### config.mk
export PLATFORM = ihp-sg13g2
export DESIGN_NAME = ex_unit
export DESIGN_NICKNAME = d
export VERILOG_FILES = /design/src/rtl/ex_unit.sv
export SDC_FILE = /design/constraint.sdc
export NUM_CORES = 1
export LEC_CHECK = 0
export BUFFER_PORTS_ARGS = -buffer_cell sg13g2_buf_2
export CAP_MARGIN = 20
export CELL_PAD_IN_SITES_DETAIL_PLACEMENT = 2
export CELL_PAD_IN_SITES_GLOBAL_PLACEMENT = 2
export CORE_UTILIZATION = 30
export DETAILED_ROUTE_END_ITERATION = 10
export GPL_ROUTABILITY_DRIVEN = 0
export GPL_TIMING_DRIVEN = 1
export PLACE_DENSITY = 0.7
export REMOVE_ABC_BUFFERS = 1
export SYNTH_ARGS = -nofsm -noshare
export SYNTH_HDL_FRONTEND = slang
export SYNTH_SLANG_ARGS = --single-unit
### constraint.sdc
create_clock -name clk -period 2.7 [get_ports clk]
set_clock_uncertainty 0.1 [all_clocks]
set_input_delay 0.27 -clock clk [delete_from_list [all_inputs] [get_ports clk]]
set_output_delay 0.27 -clock clk [all_outputs]
set_load 0.05 [all_outputs]
### src/rtl/ex_unit.sv
// Execute stage: single-cycle ALU ops plus 16-step iterative MUL/DIV,
// with a registered valid/ready result slot toward EX/MEM.
module ex_unit #(
    parameter int S = 15,
    parameter int C = 3
) (
    input  logic         clk,
    input  logic         rst,
    input  logic         InValid,
    output logic         InReady,
    input  logic [S:0]   InData1,
    input  logic [S:0]   InData2,
    input  logic [S:0]   InData15,
    input  logic [C:0]   InCtrl,
    output logic         OutValid,
    input  logic         OutReady,
    output logic [S:0]   OutResult,
    output logic [S:0]   OutData15,
    output logic [C:0]   OutCtrl,
    output logic         OutDivZero
);

    typedef enum logic {IDLE, BUSY} state_t;

    localparam logic [C:0] OP_ADD = 4'b0000;
    localparam logic [C:0] OP_SUB = 4'b0001;
    localparam logic [C:0] OP_AND = 4'b0010;
    localparam logic [C:0] OP_OR  = 4'b0011;
    localparam logic [C:0] OP_MUL = 4'b0100;
    localparam logic [C:0] OP_DIV = 4'b0101;
    localparam logic [C:0] OP_MOV = 4'b0110;
    localparam logic [C:0] OP_SLL = 4'b0111;
    localparam logic [C:0] OP_SRL = 4'b1000;

    state_t     state_q, state_d;
    logic [4:0] cnt_q, cnt_d;
    logic [S:0] m_q, m_d;
    logic [S:0] hi_q, hi_d;
    logic [S:0] lo_q, lo_d;
    logic [C:0] op_q, op_d;
    logic       dz_q, dz_d;
    logic       ov_q, ov_d;
    logic [S:0] res_q, res_d;
    logic [S:0] d15_q, d15_d;
    logic [C:0] octrl_q, octrl_d;
    logic       odz_q, odz_d;

    logic         slot_free;
    logic         accept;
    logic         is_md;
    logic [S:0]   alu_res;
    logic [S+1:0] mul_sum;
    logic [S+1:0] div_r;
    logic [S:0]   div_diff;
    logic         div_ge;

    always_comb begin
        unique case (InCtrl)
            OP_ADD:  alu_res = InData1 + InData2;
            OP_SUB:  alu_res = InData1 - InData2;
            OP_AND:  alu_res = InData1 & InData2;
            OP_OR:   alu_res = InData1 | InData2;
            OP_MOV:  alu_res = InData2;
            OP_SLL:  alu_res = InData1 << InData2[3:0];
            OP_SRL:  alu_res = InData1 >> InData2[3:0];
            default: alu_res = InData1;
        endcase
    end

    // hi_q:lo_q is the product register for MUL and remainder:quotient for DIV
    always_comb begin
        mul_sum  = {1'b0, hi_q} + (lo_q[0] ? {1'b0, m_q} : '0);
        div_r    = {hi_q, lo_q[S]};
        div_ge   = div_r >= {1'b0, m_q};
        div_diff = div_r[S:0] - m_q;
    end

    always_comb begin
        slot_free = !ov_q || OutReady;
        InReady   = (state_q == IDLE) && slot_free;
        accept    = InValid && InReady;
        is_md     = (InCtrl == OP_MUL) || (InCtrl == OP_DIV);

        state_d = state_q;
        cnt_d   = cnt_q;
        m_d     = m_q;
        hi_d    = hi_q;
        lo_d    = lo_q;
        op_d    = op_q;
        dz_d    = dz_q;
        ov_d    = ov_q && !OutReady;
        res_d   = res_q;
        d15_d   = d15_q;
        octrl_d = octrl_q;
        odz_d   = odz_q;

        unique case (state_q)
            IDLE: begin
                if (accept && is_md) begin
                    m_d     = (InCtrl == OP_MUL) ? InData1 : InData2;
                    lo_d    = (InCtrl == OP_MUL) ? InData2 : InData1;
                    hi_d    = '0;
                    cnt_d   = '0;
                    op_d    = InCtrl;
                    dz_d    = (InCtrl == OP_DIV) && (InData2 == '0);
                    state_d = BUSY;
                end else if (accept) begin
                    res_d   = alu_res;
                    d15_d   = InData15;
                    octrl_d = InCtrl;
                    odz_d   = 1'b0;
                    ov_d    = 1'b1;
                end
            end
            BUSY: begin
                if (cnt_q < 5'd16) begin
                    cnt_d = cnt_q + 5'd1;
                    if (op_q == OP_MUL) begin
                        hi_d = mul_sum[S+1:1];
                        lo_d = {mul_sum[0], lo_q[S:1]};
                    end else begin
                        hi_d = div_ge ? div_diff : div_r[S:0];
                        lo_d = {lo_q[S-1:0], div_ge};
                    end
                end else if (slot_free) begin
                    res_d   = lo_q;
                    d15_d   = hi_q;
                    octrl_d = op_q;
                    odz_d   = dz_q;
                    ov_d    = 1'b1;
                    state_d = IDLE;
                end
            end
            default: state_d = IDLE;
        endcase
    end

    always_ff @(posedge clk) begin
        if (rst) begin
            state_q <= IDLE;
            cnt_q   <= '0;
            m_q     <= '0;
            hi_q    <= '0;
            lo_q    <= '0;
            op_q    <= '0;
            dz_q    <= 1'b0;
            ov_q    <= 1'b0;
            res_q   <= '0;
            d15_q   <= '0;
            octrl_q <= '0;
            odz_q   <= 1'b0;
        end else begin
            state_q <= state_d;
            cnt_q   <= cnt_d;
            m_q     <= m_d;
            hi_q    <= hi_d;
            lo_q    <= lo_d;
            op_q    <= op_d;
            dz_q    <= dz_d;
            ov_q    <= ov_d;
            res_q   <= res_d;
            d15_q   <= d15_d;
            octrl_q <= octrl_d;
            odz_q   <= odz_d;
        end
    end

    assign OutValid   = ov_q;
    assign OutResult  = res_q;
    assign OutData15  = d15_q;
    assign OutCtrl    = octrl_q;
    assign OutDivZero = odz_q;

endmodule

Word-level counts from Yosys, hierarchy flattened
Index checks and enable logic that the tools add are counted.
{"block": "word_totals", "output_inout_bits": 39, "elab_cells": 98, "regBits": 97}
{"block": "classes", "eq_ne": 15, "n_bitwise": 3, "n_addsub": 5, "n_reduce_logical": 14, "n_lt_le_gt_ge": 2, "muxes": 45, "shifts": 2}
{"op": "2-to-1 mux 16 bit", "n": 18}
{"op": "case mux 16 bit (2 select lines)", "n": 4}
{"op": "case mux 16 bit (7 select lines)", "n": 1}
{"op": "subtractor 16 bit", "n": 2}
{"op": "== test 4 x 3 -> 1 bit, second input constant", "n": 5}
{"op": "adder 16 x 16 -> 17 bit", "n": 1}
{"op": "greater-or-equal comparator 17 x 16 -> 1 bit", "n": 1}
{"op": "adder 16 bit", "n": 1}
{"op": "AND 16 bit", "n": 1}
{"op": "logical NOT 16 bit", "n": 1}
{"op": "2-to-1 mux 4 bit", "n": 4}
{"op": "OR 16 bit", "n": 1}
{"op": "left shift 16 x 4 -> 16 bit", "n": 1}
{"op": ">> shifter 16 x 4 -> 16 bit", "n": 1}
{"op": "2-to-1 mux 1 bit", "n": 11}
{"op": "2-to-1 mux 5 bit", "n": 2}
{"op": "case mux 5 bit (2 select lines)", "n": 1}
{"op": "== test 4 x 2 -> 1 bit, second input constant", "n": 2}
{"op": "case mux 4 bit (2 select lines)", "n": 1}
{"op": "inequality test 2 x 1 -> 1 bit, second input constant", "n": 3}
{"op": "inequality test 2 bit, second input constant", "n": 3}
{"op": "case mux 1 bit (2 select lines)", "n": 3}
{"op": "adder 5 x 1 -> 5 bit, second input constant", "n": 1}
{"op": "logical AND 1 bit", "n": 5}
{"op": "other kinds (9)", "n": 12}

Longest topological paths before layout
Gate-level depths: netlist of run 1.
{"block": "depth", "word_depth": 7, "depth_mapped": 17}

Worst setup path before layout of run 1
OpenSTA, ideal clock, no wires.
{"block": "synth_path", "path_type": "input-to-reg", "startpoint": "input port InData2[2]", "endpoint": "register res_q[13] (netlist: OutResult[13])", "required_time_ps": 2474, "setup_time_ps": 126, "arrival_ps": 2140, "slack_ps": 334, "cell_stages": 15, "cell_sequence": "buf_8 > nor4_2 > and3_1 > buf_1 > a21oi_1 > xnor2_1 > and2_1 > buf_2 > nor4_1 > nor2_1 > nand4_1 > nor4_1 > mux2_1 > o21ai_1 > o21ai_1"}
{"block": "synth_via", "elab_chain_cells": 5, "elab_cells_between_ends": 8, "cone_classes": "2 x add/sub; 2 x shift; 4 x mux"}
{"item": "from (decl)", "line": "12", "text": "input logic [S:0] InData2,"}
{"item": "subtractor 16 bit, or another cell as far along", "line": "60", "text": "OP_SUB: alu_res = InData1 - InData2;"}
{"item": "case mux 16 bit (7 select lines) (*)", "line": "58", "text": "unique case (InCtrl)"}
{"item": "2-to-1 mux 16 bit (*)", "line": "107", "text": "end else if (accept) begin"}
{"item": "2-to-1 mux 16 bit (*)", "line": "99", "text": "if (accept && is_md) begin"}
{"item": "case mux 16 bit (2 select lines) (*)", "line": "97", "text": "unique case (state_q)"}
{"item": "to (signal assigned)", "line": "161", "text": "res_q <= res_d;"}
{"item": "to (decl)", "line": "43", "text": "logic [S:0] res_q, res_d;"}
Every way passes the cells marked *; elsewhere a longest branch is shown, timed or not. The select of a mux whose other input is x is not followed.
A chain may end at the register's enable or synchronous reset.

Final worst setup path of run 1
{"block": "layout_path", "startpoint": "input port InData2[1]", "endpoint": "register res_q[14] (netlist: OutResult[14])"}
The elaborated chain is that of the path after synthesis.

==> results of run 1 <==
## per-layer routing
layer / wire [µm] / GRT usage, % / up-vias
Metal1: - / - / 5498
Metal2: 31080 / 24.71 / 5090
Metal3: 24200 / 14.52 / 219
Metal4: 1705 / 0.1823 / 6
Metal5: 35 / 0 / -
## flip-flops by register name, indices dropped and copies added, names as in the netlist
register and cells:
OutDivZero 1, hi_q 16, m_q 16, OutData15 16
op_q 4, cnt_q 5, lo_q 16, OutCtrl 4
state_q 1, dz_q 1, OutValid 1, OutResult 16
## cell families (layout without fill, tap and decap cells)
group,count (synthesis),after routing,share of synthesized area (%)
other,1,97,0.04059
multiplexers,61,61,6.748
AO/OA/AOI/OAI,389,389,21.92
flip-flops,97,97,26.57
buffers and inverters,212,369,8.574
AND/OR/NAND/NOR,614,614,28.19
XOR/XNOR,98,98,7.955
## power groups by stage
stage	clock, mW	combinational [mW]	sequential, mW
detailed placement	0	1.01	2.09
CTS	1.43	1.02	2.07
global route	1.48	1.12	2.07
finish	1.39	1.02	2.07
global placement	0	0.991	2.09
floorplan	0	0.522	2.15
## per-stage QoR
stage	worst slack, ns	hold WS, ns
after global routing	0.01635	0.09774
after detailed placement	-0.09180	0.1952
final	0.1949	0.1044
after floorplan	-1.344	0.1732
after global placement	-0.01615	0.1858
after CTS	0.1589	0.09686
## path summary, 6_finish.rpt
path / startpoint / endpoint / slack, ns / cells after the start
max: InData2[1] / OutResult[14] / 0.19 / 16
min: rst / lo_q[13] / 0.10 / 2
max reg2reg: hi_q[4] / hi_q[3] / 0.26 / 14
min reg2reg: OutDivZero / OutDivZero / 0.20 / 2
## cells in the mapped netlist (2+ instances only)
cell | count | area (µm²)
nor3_2 | 2 | 32.66
or4_1 | 2 | 29.03
a21o_1 | 25 | 317.5
buf_4 | 8 | 116.1
nand2b_1 | 27 | 244.9
dfrbpq_1 | 97 | 4752
o21ai_1 | 141 | 1279
nor3_1 | 61 | 553.4
nor4_2 | 2 | 43.55
inv_1 | 57 | 310.3
nand3b_1 | 7 | 88.91
a21oi_1 | 143 | 1297
nor2_1 | 258 | 1872
or2_1 | 10 | 90.72
or3_1 | 5 | 63.50
a22oi_1 | 37 | 401.4
nor2b_1 | 18 | 163.3
buf_1 | 132 | 958.0
mux2_1 | 56 | 1016
nand4_1 | 6 | 65.32
and3_1 | 9 | 114.3
mux4_1 | 5 | 190.5
and2_1 | 25 | 226.8
nor4_1 | 12 | 130.6
xnor2_1 | 91 | 1321
buf_2 | 13 | 117.9
nand2_1 | 126 | 914.5
nand3_1 | 42 | 381.0
a221oi_1 | 42 | 609.6
xor2_1 | 7 | 101.6
## what timing repair did
action / 4_1_cts / 5_1_grt
endpoints found under the setup margin: 0 / 8
hold buffers: 0 / 0
resized for setup: 0 / 1
## final cells by class
cell class	instances	share of cell area (%)
multi-input cells	1162	56.62
repair buffers	279	11.14
clock buffers	17	3.659
inverters	58	1.550
clock inverters	15	0.3987
tie cells	97	3.437
flip-flops and latches	97	23.20
## critical path, cell delays in order
cell	delay (ns)
buf_2	0.07
nor4_2	0.31
buf_1	0.16
a22oi_1	0.07
xor2_1	0.14
a22oi_1	0.17
and2_1	0.13
o21ai_1	0.15
buf_1	0.13
nand3_1	0.04
nand4_1	0.18
buf_1	0.16
nor3_2	0.14
mux2_1	0.19
a221oi_1	0.18
o21ai_1	0.10
==> flow_summary.toml, run 1 <==
[clock_tree]
clkTransAtPathRegs_ns = 0.03
cts_tree = "built"
cts-root-buf = "buf_8"
clk_latency_ns = 0.31
cts_made_buffers = 17
cts.htree.levels = 4
cts.sinks = 97
clk_path_buf_depth = 2
cts_setup_buffers = 0

[power]
ir_drop_mv = 3.209
power.leakage_nw = 2417
combPwrFrac_pct = 22.7
p_total_mw = 4.477
seqPwrFrac_pct = 46.2
switching_share_pct = 26.14
internal_power_mw = 3.304
clockPowerShare_pct = 31.1
power_switching_mw = 1.170
power_density_mw_per_mm2 = 218.6

[placement]
dp_cells = 1693
dpl_cell_area_mm2 = 0.01964
port_buffers = 94
dp_hpwl_mm = 47.79

[floorplan]
start_util_pct = 30.31
die-area_mm2 = 0.07792
fp.dieW_um = 279.2
rows = 64
taps = 0
die_h_um = 279.2
design.core.area_mm2 = 0.05899
pin_count = 95

[run]
max_cap_viol_count = 0

[cells_and_area]
fill_cells = 4355
drive_gt1_share_pct = 8.000
mostFrequentLayoutCells = "258 x nor2_1, 166 x buf_1, 142 x a21oi_1"
multi_input_area_mm2 = 0.01160
layout_commonest_cell = "nor2_1"
synthToLayoutAreaGrowth_pct = 14.53
seq_area_mm2 = 0.004752
design_area_mm2 = 0.02048
final_cells = 1725
nNetsFinal = 1768
utilization_pct = 34.72
diodes = 0

[sta]
rsz0062_at_grt = "no"
slew-limit-headroom_pct = 74.74
setup_violations = 0
fanout_violations = 1
period_needed_ns = 2.505
period_share_pct = 92.78
tns_ns = 0
fmax_mhz = 399.2
tightest_slew_ns = 0.6335
finalHoldViolations = 0
slew_viol_final = 0

[global_routing]
grt_usage_pct = 9.602
grt_max_degree = 17
grt_overflow = 0
antenna_found_initial = 0
grt_pass1_wl_mm = 85.31
grt_pass1_vias = 11400

[worst_setup_path]
cp_max_fo = 7
worstSetupPathType = "primary input to flip-flop"
endpoint_kind = "flip-flop"
cp-start-kind = "primary input"
cp_data_required_time_ns = 2.78
critPathArrivalTime_ns = 2.59

[drt]
ant_nets = 0
first_pass_iters = 4
vias_per_cell = 6.268
route.detailed.drc = 0
drt-initial-drc-count = 678
routed_wl_mm = 57.02
via_count = 10810
wire_per_inst_um = 33.06

[logic_synthesis]
yosysSeqAreaShare_pct = 26.57
avgSynthCellArea_um2 = 12.15
ys_ff_latch = 97
ys.flop_type = "dfrbpq_1"
yosysWarnings = 1
mappedNetlistArea_mm2 = 0.01788
synthCells = 1472
yosysUniqueCellTypes = 36

[min_path]
min_path_type = "primary input to flip-flop"

[run_status]
status = "finished, violations left"
violations = "max-fanout violations"
Note: power is estimated with default switching activity, not from simulation.
==> run 2: changes to the inputs <==
--- a/config.mk
+++ b/config.mk
@@ -12,2 +12,3 @@
 export CORE_UTILIZATION = 30
+export CTS_CLUSTER_DIAMETER = 150
 export DETAILED_ROUTE_END_ITERATION = 10
==> constraint.sdc (replaced) <==
create_clock -name clk -period 2.7 [get_ports clk]
set_clock_uncertainty 0.1 [all_clocks]
set_input_delay 0.135 -clock clk [delete_from_list [all_inputs] [get_ports clk]]
set_output_delay 0.135 -clock clk [all_outputs]
set_load 0.05 [all_outputs]
==> flow_summary.toml, run 2 (same netlist as run 1, synthesis figures left out) <==
[sta]
fmax_mhz = 414.0
tightest_slew_ns = 0.6854
period_needed_ns = 2.415
slew-limit-headroom_pct = 72.67
setup_violations = 0
finalHoldViolations = 0
hold_slack_ns = 0.03280
period_share_pct = 89.46
fanout_violations = 1
rsz0062_at_grt = "no"
slew_viol_final = 0

[clock_tree]
cts.sinks = 97
clk_latency_ns = 0.31
cts.htree.levels = 4
cts_tree = "built"
clk_path_buf_depth = 2
clkTransAtPathRegs_ns = 0.03
cts_made_buffers = 17
cts-root-buf = "buf_8"

[run_status]
violations = "max-fanout violations"
status = "finished, violations left"

[cells_and_area]
mostFrequentLayoutCells = "258 x nor2_1, 157 x buf_1, 142 x a21oi_1"
final_cells = 1719
drive_gt1_share_pct = 7.330
utilization_pct = 34.82
layout_commonest_cell = "nor2_1"
synthToLayoutAreaGrowth_pct = 14.86
diodes = 0
nNetsFinal = 1762

[min_path]
min_path_type = "primary input to flip-flop"

[global_routing]
grt_pass1_wl_mm = 85.35
grt_pass1_vias = 11480
grt_max_degree = 17
grt_usage_pct = 9.539
antenna_found_initial = 0
grt_overflow = 0

[drt]
first_pass_iters = 4
drt-initial-drc-count = 531
route.detailed.drc = 0
routed_wl_mm = 56.28
vias_per_cell = 6.234
wire_per_inst_um = 32.74
ant_nets = 0
via_count = 10720

[worst_setup_path]
cp_data_required_time_ns = 2.79
cpLargestDelayFamily = "compound AO/OA/AOI/OAI gates"
cp-start-kind = "flip-flop"
critPathArrivalTime_ns = 2.50
worstSetupPathType = "flip-flop to flip-flop"
critPathMaxStageDelay_ns = 0.27
endpoint_kind = "flip-flop"
cp_slowest_cell = "dfrbpq_1"
cp_max_fo = 8
path_cells = "inv_2 -> a221oi_1 -> and3_1 -> a22oi_1 -> a21o_1 -> a21oi_1 -> a221oi_1 -> o21ai_1 -> a21oi_2 -> buf_8 -> buf_4 -> nor3_1 -> xnor2_1 -> o21ai_1"
critPathBufInv = 3

[power]
power.leakage_nw = 2420
ir_drop_mv = 2.551
power_density_mw_per_mm2 = 218.9

[floorplan]
die-area_mm2 = 0.07792
start_util_pct = 30.31
die_h_um = 279.2
design.core.area_mm2 = 0.05899
taps = 0
fp.dieW_um = 279.2
pin_count = 95
rows = 64

[placement]
dp_cells = 1671
dp_hpwl_mm = 46.47
port_buffers = 94

[run]
max_cap_viol_count = 0
==> run 2: metrics by stage <==
step	cell area (µm²)	TNS, ns	total power [mW]	setup WS (ns)
global placement	19450	0	3.062	0.06946
CTS	20510	0	4.535	0.2002
finish	20540	0	4.497	0.2846
floorplan	17360	-62.51	2.675	-1.344
global route	20540	0	4.706	0.05542
detailed placement	19450	-0.06628	3.082	-0.03945
==> run 2: area by class of cell <==
cell class              instances  area [µm²]
inverters                      58       317.5
tie cells                      97       704.0
repair buffers                273        2341
clock inverters                15       81.65
flip-flops and latches         97        4752
multi-input cells            1162       11600
fillers                      4332       38450
clock buffers                  17       749.3
==> run 2: what timing repair did <==
item,in CTS,in global routing
endpoints found under the hold margin,13,1
hold buffers,14,1
setup endpoints to repair,0,2
setup buffers,0,1
gates resized for setup,0,1
==> run 2: where the power goes <==
part           switching, mW  internal [mW]
Sequential            0.0357           2.03
Clock                  0.508          0.906
Combinational          0.644          0.370
==> run 2: worst min-delay path, stage by stage <==
cell and delay (ns):
buf_2 0.06, mux2_1 0.11, nor2_1 0.06, nor3_1 0.04
==> run 2: path summary, 6_finish.rpt <==
path / startpoint / endpoint / slack, ns / cells after the start
setup / recovery: hi_q[3] / hi_q[3] / 0.28 / 14
hold / removal: InData15[1] / OutData15[1] / 0.03 / 4
setup reg to reg: hi_q[3] / hi_q[3] / 0.28 / 14
hold reg to reg: OutResult[5] / OutResult[5] / 0.20 / 2
==> run 2: metal layers <==
metal	wire [µm]	track usage, %	vias up
Metal1	-	-	5487
Metal2	30750	24.16	5044
Metal3	24100	14.70	183
Metal4	1419	0.2265	2
Metal5	12	0	-
==> run 3: changes to the inputs <==
Settings changed: PLACE_DENSITY 0.7 to 0.73.
Clock period 2.7 ns to 2.05 ns, I/O delays scaled along.
==> flow_summary.toml, run 3 (same netlist as run 1, synthesis figures left out) <==
[floorplan]
pin_count = 95
taps = 0
die_h_um = 279.2
design.core.area_mm2 = 0.05899
fp.dieW_um = 279.2
die-area_mm2 = 0.07792
start_util_pct = 30.31
rows = 64

[drt]
drt-metal2-wl_mm = 35.66
wl_metal4_mm = 2.368
via_count = 12150
first_pass_iters = 5
ant_nets = 0
drt-initial-drc-count = 649
route.detailed.drc = 0
wire_per_inst_um = 32.05
routed_wl_mm = 63.40
vias_per_cell = 6.141
dr_wl_metal3_mm = 25.28

[global_routing]
antenna_found_initial = 0
grt_max_degree = 17
grt_usage_pct = 10.55
grt_pass1_vias = 12620
grt_overflow = 0
grt_pass1_wl_mm = 94.81

[sta]
setup_violations = 23
finalHoldViolations = 0
fanout_violations = 1
slew-limit-headroom_pct = 72.04
rsz0062_at_grt = "yes"
fmax_mhz = 419.3
fin_ws_ns = -0.3348
period_share_pct = 116.3
slew_viol_final = 0
tightest_slew_ns = 0.7011
period_needed_ns = 2.385

[cells_and_area]
diodes = 0
layout_commonest_cell = "buf_1"
final_cells = 1978
drive_gt1_share_pct = 11.48
synthToLayoutAreaGrowth_pct = 28.92
nNetsFinal = 2021
mostFrequentLayoutCells = "363 x buf_1, 245 x nor2_1, 141 x o21ai_1"

[clock_tree]
clk_latency_ns = 0.31
cts_tree = "built"
cts.htree.levels = 4
cts_made_buffers = 17
clkTransAtPathRegs_ns = 0.03
cts.sinks = 97
cts-root-buf = "buf_8"
clk_path_buf_depth = 2

[placement]
dpl_worst_slack_ns = -0.5172
dp_cells = 1860
port_buffers = 94
dp_hpwl_mm = 49.77

[run_status]
status = "finished, violations left"
violations = "max-fanout violations, negative setup slack"

[power]
ir_drop_mv = 5.798
power_density_mw_per_mm2 = 268.9
power.leakage_nw = 2289

[worst_setup_path]
cp_max_fo = 4
r2r_slack_ns = -0.33
worstSetupPathType = "flip-flop to flip-flop"
cp_data_required_time_ns = 2.14
critPathArrivalTime_ns = 2.47
r2r_cells = 16
endpoint_kind = "flip-flop"
r2r_end = "lo_q[0]"
cp-start-kind = "flip-flop"
r2r-start = "lo_q[15]"

[min_path]
hold_depth = 4
min-delay-start = "InData2[15]"
min_path_type = "primary input to flip-flop"
hold_end = "dz_q"

[run]
max_cap_viol_count = 0
-- run 3: changes by cell type in the layout (fill, tap and decap cells not counted), sizes merged --
cell / before / now
buf: 275 / 531
dlygate4sd3: 15 / 18
-- run 3: through the flow --
step	total power [mW]	util, %	TNS (ns)	area, µm²	hold WS, ns
floorplan	3.524	-	-124.82	17360	0.05522
global placement	4.155	35.70	-3.650	21060	0.1847
detailed placement	4.206	35.70	-7.162	21060	0.1901
CTS	6.145	38.62	-1.389	22780	0.001006
global route	6.455	39.08	-8.885	23050	0.03178
finish	6.200	39.08	-5.660	23050	0.02257
-- run 3: repair_timing --
action / in CTS / in global routing
pin swaps: 38 / 46
endpoints found under the setup margin: 21 / 27
resized for setup: 31 / 38
hold endpoints to repair: 17 / 0
setup buffers: 59 / 22
hold buffers: 18 / 0
-- run 3: layout make-up --
cell class	count	area [µm²]
Fill cell	4288	35940
Multi-Input combinational cell	1162	11810
Sequential cell	97	4765
Timing Repair Buffer	532	4623
Clock buffer	17	749.3
Tie cell	97	704.0
Inverter	58	319.3
Clock inverter	15	81.65
-- run 3: worst max-delay path by stage --
stage / start / endpoint / slack, ns
5_1_grt: m_q[0] / hi_q[5] / -0.48
3_3_place_gp: InData2[1] / OutResult[14] / -0.43
6_report: lo_q[15] / lo_q[0] / -0.33
2_1_floorplan: state_q / OutResult[15] / -1.99
4_1_cts: lo_q[15] / hi_q[5] / -0.12
3_5_place_dp: InCtrl[1] / OutResult[15] / -0.52
-- run 3: where the power goes --
| group | switching [mW] | total [mW] | internal [mW] |
|---|---|---|---|
| logic | 0.958 | 1.62 | 0.658 |
| registers | 0.0463 | 2.72 | 2.68 |
| clock network | 0.666 | 1.86 | 1.19 |
| total | 1.67 | 6.20 | 4.53 |
-- run 3: metal layers --
layer / GRT usage (%) / vias to the layer above / part of all wire (%)
Metal5: 0 / - / 0.15
Metal1: - / 6010 / -
Metal3: 15.23 / 296 / 40
Metal2: 28.03 / 5831 / 56
Metal4: 0.2542 / 10 / 3.7
-- run 3: worst max-delay path: stages, from the launching register on --
cell	delay, ns
dfrbpq_2	0.18
nand3b_1	0.14
buf_1	0.11
and2_1	0.09
or3_1	0.17
a22oi_1	0.14
buf_1	0.11
a21o_2	0.13
a21oi_2	0.07
a221oi_1	0.25
o21ai_1	0.16
a21oi_2	0.12
buf_2	0.11
buf_8	0.07
o21ai_1	0.08
a221oi_1	0.17
nor2_1	0.06
